**config.mk**
```make
export PLATFORM = ihp-sg13g2
export DESIGN_NAME = perceptron_sequencer
export DESIGN_NICKNAME = d
export VERILOG_FILES = /design/src/rtl/perceptron_sequencer.sv
export SDC_FILE = /design/constraint.sdc
export NUM_CORES = 1
export LEC_CHECK = 0
export BUFFER_PORTS_ARGS = -buffer_cell sg13g2_buf_2
export CAP_MARGIN = 20
export CORE_MARGIN = 30
export CORE_UTILIZATION = 45
export DETAILED_ROUTE_END_ITERATION = 16
export GPL_TIMING_DRIVEN = 0
export PLACE_DENSITY_LB_ADDON = 0.05
export SLEW_MARGIN = 20
export SYNTH_ARGS = -nofsm -noshare
export SYNTH_HDL_FRONTEND = slang
export SYNTH_SLANG_ARGS = --single-unit
export TNS_END_PERCENT = 30
```
**constraint.sdc**
```tcl
create_clock -name clk -period 1.6 [get_ports clk]
set_input_delay 0.16 -clock clk [delete_from_list [all_inputs] [get_ports clk]]
set_output_delay 0.16 -clock clk [all_outputs]
set_load 0.02 [all_outputs]
```
**src/rtl/perceptron_sequencer.sv**
```systemverilog
// perceptron_sequencer
// Drive side of the perceptron stream interface. Holds one neuron's weights,
// inputs, bias and activation select. On start it streams the (w, x) pairs
// with a 1-based element counter. It then waits for the fixed perceptron
// latency, captures p_data_out into result and pulses done.
//
// Ports
//   clk, rst              rising-edge clock, synchronous active-high reset
//   cfg_we/sel/addr/data  register-file write port (sel 0 = weights, 1 = inputs)
//   bias_in, act_in       bias / activation select, latched on start
//   start                 single-cycle pulse, begins one evaluation
//   busy, done, result    status and captured neuron output
//   p_counter, p_w, p_x,
//   p_b, p_act            stream outputs to the perceptron
//   p_data_out            perceptron output
module perceptron_sequencer #(
  parameter int N_INPUTS       = 5,
  parameter int DATA_W         = 32,
  parameter int ADDR_W         = 3,
  parameter int RESULT_LATENCY = 12
) (
  input  logic              clk,
  input  logic              rst,
  input  logic              cfg_we,
  input  logic              cfg_sel,
  input  logic [ADDR_W-1:0] cfg_addr,
  input  logic [DATA_W-1:0] cfg_data,
  input  logic [DATA_W-1:0] bias_in,
  input  logic              act_in,
  input  logic              start,
  output logic              busy,
  output logic              done,
  output logic [DATA_W-1:0] result,
  output logic [31:0]       p_counter,
  output logic [DATA_W-1:0] p_w,
  output logic [DATA_W-1:0] p_x,
  output logic [DATA_W-1:0] p_b,
  output logic              p_act,
  input  logic [DATA_W-1:0] p_data_out
);

  // Latency counter runs from the start edge; capture happens when it has
  // seen RESULT_LATENCY+N_INPUTS-1 further edges, so it never needs to wrap.
  localparam int LAT_W   = $clog2(RESULT_LATENCY + N_INPUTS + 1);
  localparam int CAP_CNT = RESULT_LATENCY + N_INPUTS - 2;

  typedef enum logic [1:0] {IDLE, STREAM, WAIT, DONE} state_t;

  state_t              state;
  logic [ADDR_W-1:0]   idx;
  logic [LAT_W-1:0]    lat;
  logic [DATA_W-1:0]   wfile [N_INPUTS];
  logic [DATA_W-1:0]   xfile [N_INPUTS];

  logic                addr_ok;
  logic [ADDR_W-1:0]   idx_nxt;

  // Extra bit so the compare still works when 2**ADDR_W == N_INPUTS.
  assign addr_ok = ({1'b0, cfg_addr} < (ADDR_W+1)'(N_INPUTS));
  assign idx_nxt = idx + 1'b1;

  always_ff @(posedge clk) begin
    if (rst) begin
      state     <= IDLE;
      idx       <= '0;
      lat       <= '0;
      busy      <= 1'b0;
      done      <= 1'b0;
      result    <= '0;
      p_counter <= '0;
      p_w       <= '0;
      p_x       <= '0;
      p_b       <= '0;
      p_act     <= 1'b0;
      for (int i = 0; i < N_INPUTS; i++) begin
        wfile[i] <= '0;
        xfile[i] <= '0;
      end
    end else begin
      done <= 1'b0;

      // Writes only land when no evaluation is in flight.
      if (cfg_we && addr_ok && (state == IDLE || state == DONE)) begin
        if (cfg_sel) xfile[cfg_addr] <= cfg_data;
        else         wfile[cfg_addr] <= cfg_data;
      end

      case (state)
        IDLE, DONE: begin
          p_counter <= '0;
          if (start) begin
            state     <= STREAM;
            busy      <= 1'b1;
            idx       <= '0;
            lat       <= '0;
            p_b       <= bias_in;
            p_act     <= act_in;
            p_counter <= 32'd1;
            p_w       <= wfile[0];
            p_x       <= xfile[0];
          end else begin
            state <= IDLE;
          end
        end

        STREAM: begin
          lat <= lat + 1'b1;
          if (32'(idx) == N_INPUTS - 1) begin
            state     <= WAIT;
            p_counter <= '0;
            p_w       <= '0;
            p_x       <= '0;
          end else begin
            idx       <= idx_nxt;
            p_counter <= 32'(idx_nxt) + 32'd1;
            p_w       <= wfile[idx_nxt];
            p_x       <= xfile[idx_nxt];
          end
        end

        WAIT: begin
          lat <= lat + 1'b1;
          if (lat == LAT_W'(CAP_CNT)) begin
            state  <= DONE;
            result <= p_data_out;
            done   <= 1'b1;
            busy   <= 1'b0;
          end
        end

        default: state <= IDLE;
      endcase
    end
  end

endmodule

```
# Word-level counts from Yosys, hierarchy flattened
# Memories as Yosys holds them, arrays and structs flattened.
# Cells that the tools add are included.
[classes] magnitude_cmp=1 muxes=38 addsub=3 bitwise_logic=1 eq_ne=9 reduce_logical=17
[ops] cell="32-bit 2-to-1 mux" count=6
[ops] cell="32-bit one-hot mux with 2 select lines" count=3
[ops] cell="32-bit OR reduction" count=2
[ops] cell="1-bit 2-to-1 mux" count=17
[ops] cell="3-bit 2-to-1 mux" count=4
[ops] cell="5-bit one-hot mux with 2 select lines" count=1
[ops] cell="2-bit inequality test (second input constant)" count=4
[ops] cell="2-bit AND reduction" count=4
[ops] cell="2-bit one-hot mux with 3 select lines" count=1
[ops] cell="3-bit one-hot mux with 2 select lines" count=1
[ops] cell="3-bit AND reduction" count=2
[ops] cell="2-bit OR reduction" count=3
[ops] cell="5-bit by 1-bit adder with 5-bit output (second input constant)" count=1
[ops] cell="5-bit by 4-bit equality test with 1-bit output (second input constant)" count=1
[ops] cell="5-bit 2-to-1 mux" count=1
[ops] cell="3-bit by 1-bit adder with 4-bit output (second input constant)" count=1
[ops] cell="2-bit equality test (second input constant)" count=2
[ops] cell="2-bit 2-to-1 mux" count=2
[ops] cell="4-bit 2-to-1 mux" count=1
[ops] cell="2-bit nonzero test" count=2
[ops] cell="3-bit by 1-bit adder with 3-bit output (second input constant)" count=1
[ops] cell="3-bit equality test (second input constant)" count=1
[ops] cell="3-bit < comparator (second input constant)" count=1
[ops] cell="2-bit by 1-bit equality test with 1-bit output (second input constant)" count=1
[ops] cell="other kinds (5)" count=6
[word_totals] word_cells=82 output_inout_bits=163 ram_bits=320 register_bits=173 memories=2 inputBits=105
[mem_list] name="wfile" words=5 word_bits=32 rd=2 rd_clocked_by_memory_dff=0 write_ports=5 line_no="52" text="logic [DATA_W-1:0] wfile [N_INPUTS];"
[mem_list] name="xfile" words=5 word_bits=32 rd=2 rd_clocked_by_memory_dff=0 write_ports=5 line_no="53" text="logic [DATA_W-1:0] xfile [N_INPUTS];"

# Longest topological paths before layout
[depth] ltp_word=8 ltp_mapped=9 ltp_nobuf=4

# Worst setup path after synthesis
# Ideal clock, no wire load.
[synth_path] path_kind="reg2reg" start="reg state[0]" end="mem wfile[4][1]" path_buffers=5 t_arrival_ns=1.057 setup_ns=0.122 required_time_ns=1.478 period_less_slack_ns=1.179 stages_incl_launch_ff=9 path_slack_ns=0.421 cell_sequence="dfrbpq_1 > buf_8 > xor2_1 > buf_8 > buf_16 > nor4_2 > buf_8 > buf_16 > mux2_1"
[synth_rtl] element="start: declaration" line_no="49" text="state_t state;"
[synth_rtl] element="start signal: assignment" line_no="64" text="state <= IDLE;"
[synth_rtl] element="start signal: assignment" line_no="92" text="state <= STREAM;"
[synth_rtl] element="start signal: assignment" line_no="102" text="state <= IDLE;"
[synth_rtl] element="end: declaration" line_no="52"

==> run metrics <==
Remaining DRCs 0; maxcap violations 0; full die area 140000 sq um; Global Route Usage Sum 0.123; Metal4 wire length 6740 um; TritonCTS clock tree done; Buf+Inv Stages, Crit Path 9; Worst Setup SP rst; worst hold path depth 3; hold crit path type primary input to flop; WP data arrival roughly 1.8 ns; share of Yosys cell area claimed by the top area cell type 0.515; Hold Path Sink xfile[2][11]; CTS root buf buf_16; Metal2 wire length around 63000 um; result of the run complete, but fails checks; fin util 0.592; WHS ~0.045 ns; CP Class primary input to flop; CTS sink count approximately 470; CP required 1.80 ns; GP Congestion approximately 0.56; dominant cell type by area after synthesis dfrbpq_1; worst-path fanout max 8; vias ~22000; Cell Pwr Density 534 nW/um^2; Slew @ Worst Pin just over 0.4 ns; Leak Pwr approximately 2900 nW; Critical R2R Launch idx[1]; Worst Clk Skew 0.00822 ns; post-synthesis cell count between 2000 and 3000; r2r setup slk 0.04 ns; setup TNS 0 ns; Die Y about 370 um; Die Wd around 370 um; H-tree Lvls 4; ANT cells 0; WL per Instance approximately 36 um; largest net degree at the start of global routing 17; Metal3 WL approximately 64000 um; Final Hold Viols 0; hold_sp cfg_data[11]; kind of start point of the critical path primary input; via/cell ratio 6.00; clock slew at reported path FFs approximately 0.03 ns; final wirelength approximately 130000 um; total power 30.7 mW; DRT iter0 DRCs 1503; Site Rows 82; Most common cell on crit path buf_1; antenna violations before repair 0; most frequent cells in the layout 656 x nand2_1, 465 x dfrbpq_1, 465 x tiehi; Port Buf Inserts approximately 200; DR pass1 iterations 5; Core Footprint roughly 97000 sq um; Area Overhead vs Synth 29.8%; count of final max-slew check failures 0; slowest cell on the critical path buf_1; most common cell after layout, fill and taps aside nand2_1; Cell Area, Synth ~44000 sq um; HPWL after detailed placement between 100000 and 150000 um; final net count approximately 3800; share of cells above drive strength 1 0.177; first-pass GRT wire length 187000 um; critical path's top delay family buffers and inverters; Yosys reg bits ~470; Max Clk Rate 633 MHz; FF-to-FF End p_w[22]; post-layout minimum cycle time 1.58 ns; Max stage delay on crit path 0.30 ns; vias in the first global route approximately 22000; final setup violating endpoints 0; Critical Path Sink Type flop; post-synthesis cell type count 33; highest metal layer with signal wires Metal5; largest cells by area after synthesis dfrbpq_1 51%, nand2_1 11%, o21ai_1 9.3%; failing checks fanout limit; Ys Warns 3; CP cell instances buf_2 -> buf_4 -> buf_2 -> inv_1 -> buf_4 -> buf_8 -> buf_1 -> buf_1 -> buf_1 -> nand2_1 -> o21ai_1; Clk Latency, worst-skew pair roughly 0.33 ns; Max rail drop VDD about 12 mV; Tap Count 0; fill count just over 5000; sequential share of the synthesized area 0.515; Non-Filler Cell Area, Final between 50000 and 60000 sq um; max-fanout violation count 1; Max clock buf depth 3; Tcrit/Tclk final 0.987; Synth Area per Inst approximately 17 sq um; CTS Buf Count 76; Starting Density 0.456; post-route ant nets 0; RSZ-0062 raised after global routing yes; reg2reg path depth 10; I/O Pins about 270; gr ovfl total 0; Slew HR 0.839; DP Area around 51000 sq um
==> logic make-up (layout without fill, tap and decap cells) <==
family | after synthesis | in the layout | synth area share
buf+inv | 367 | 987 | 0.0958
other cells | 2 | 493 | 0.000328
xor+xnor | 4 | 4 | 0.00131
compound gates | 753 | 753 | 0.171
flops | 465 | 465 | 0.515
mux | 165 | 165 | 0.0676
simple gates | 839 | 839 | 0.149
==> registers in the layout (all words and copies together), names as in the netlist <==
register / count
wfile: 160
xfile: 160
p_b: 32
p_w: 32
p_x: 32
result: 32
lat: 5
p_counter: 4
idx: 3
state: 2
busy: 1
done: 1
p_act: 1
==> layout make-up <==
cell class                      instances  area, sq um  share of cell area
Inverter                               67          367             0.00638
Timing Repair Buffer                  537         5840               0.102
Clock buffer                           82         3720              0.0648
Multi-Input combinational cell       1761        17200               0.300
Clock inverter                          1         5.44           0.0000948
Sequential cell                       465        22800               0.397
Tie cell                              493         3580              0.0623
Buffer                                300         3910              0.0681
==> report_power, final <==
part / internal [mW] / switching, mW / total (mW)
sequential: 16.3 / 0.138 / 16.4
combinational: 1.16 / 1.90 / 3.06
clock: 7.44 / 3.80 / 11.2
==> worst min-delay path: stages <==
cell and delay (ns):
buf_2 0.09, nand2_1 0.05, o21ai_1 0.04
==> worst max path at each step <==
stage | end | cells past startpoint
final | wfile[3][29] | 11
after global placement | p_w[31] | 7
after global routing | wfile[4][23] | 10
after CTS | p_w[0] | 8
after floorplan | wfile[4][1] | 8
after detailed placement | wfile[0][5] | 12
==> Yosys cell counts <==
cell type,count
nand2_2,28
a21o_1,64
o21ai_1,455
and2_1,6
buf_4,45
tielo,1
nand3_1,5
nor2_2,3
a221oi_1,65
mux2_1,165
nand3b_1,1
buf_2,85
a22oi_1,95
xnor2_1,2
buf_8,58
nand2b_1,9
nor4_2,9
buf_1,105
and3_1,1
buf_16,7
a21oi_1,74
nor2_1,11
nand4_1,2
inv_2,1
nor2b_1,98
inv_1,66
dfrbpq_1,465
xor2_1,2
tiehi,1
nor3_1,1
or2_1,2
or3_1,3
nand2_1,660
==> routing by layer <==
layer,vias to the layer above,GRT usage
Metal2,10518,0.278
Metal1,10916,-
Metal5,-,0.000710
Metal3,768,0.210
Metal4,21,0.00809
==> what timing repair did <==
item                                   CTS  global route
setup endpoints to repair              398           220
pin swaps                               14            12
setup buffers                            5             2
endpoints found under the hold margin   78             0
hold buffers                            77             0
gates resized for setup                183            52
==> through the flow <==
step	instances	worst slack, ns
6_report	3706	0.0203
5_1_grt	3706	-0.0158
3_3_place_gp	3290	0.150
3_5_place_dp	3539	-0.767
2_1_floorplan	3086	0.421
4_1_cts	3704	0.00136
Note: power is estimated with default switching activity, not from simulation.
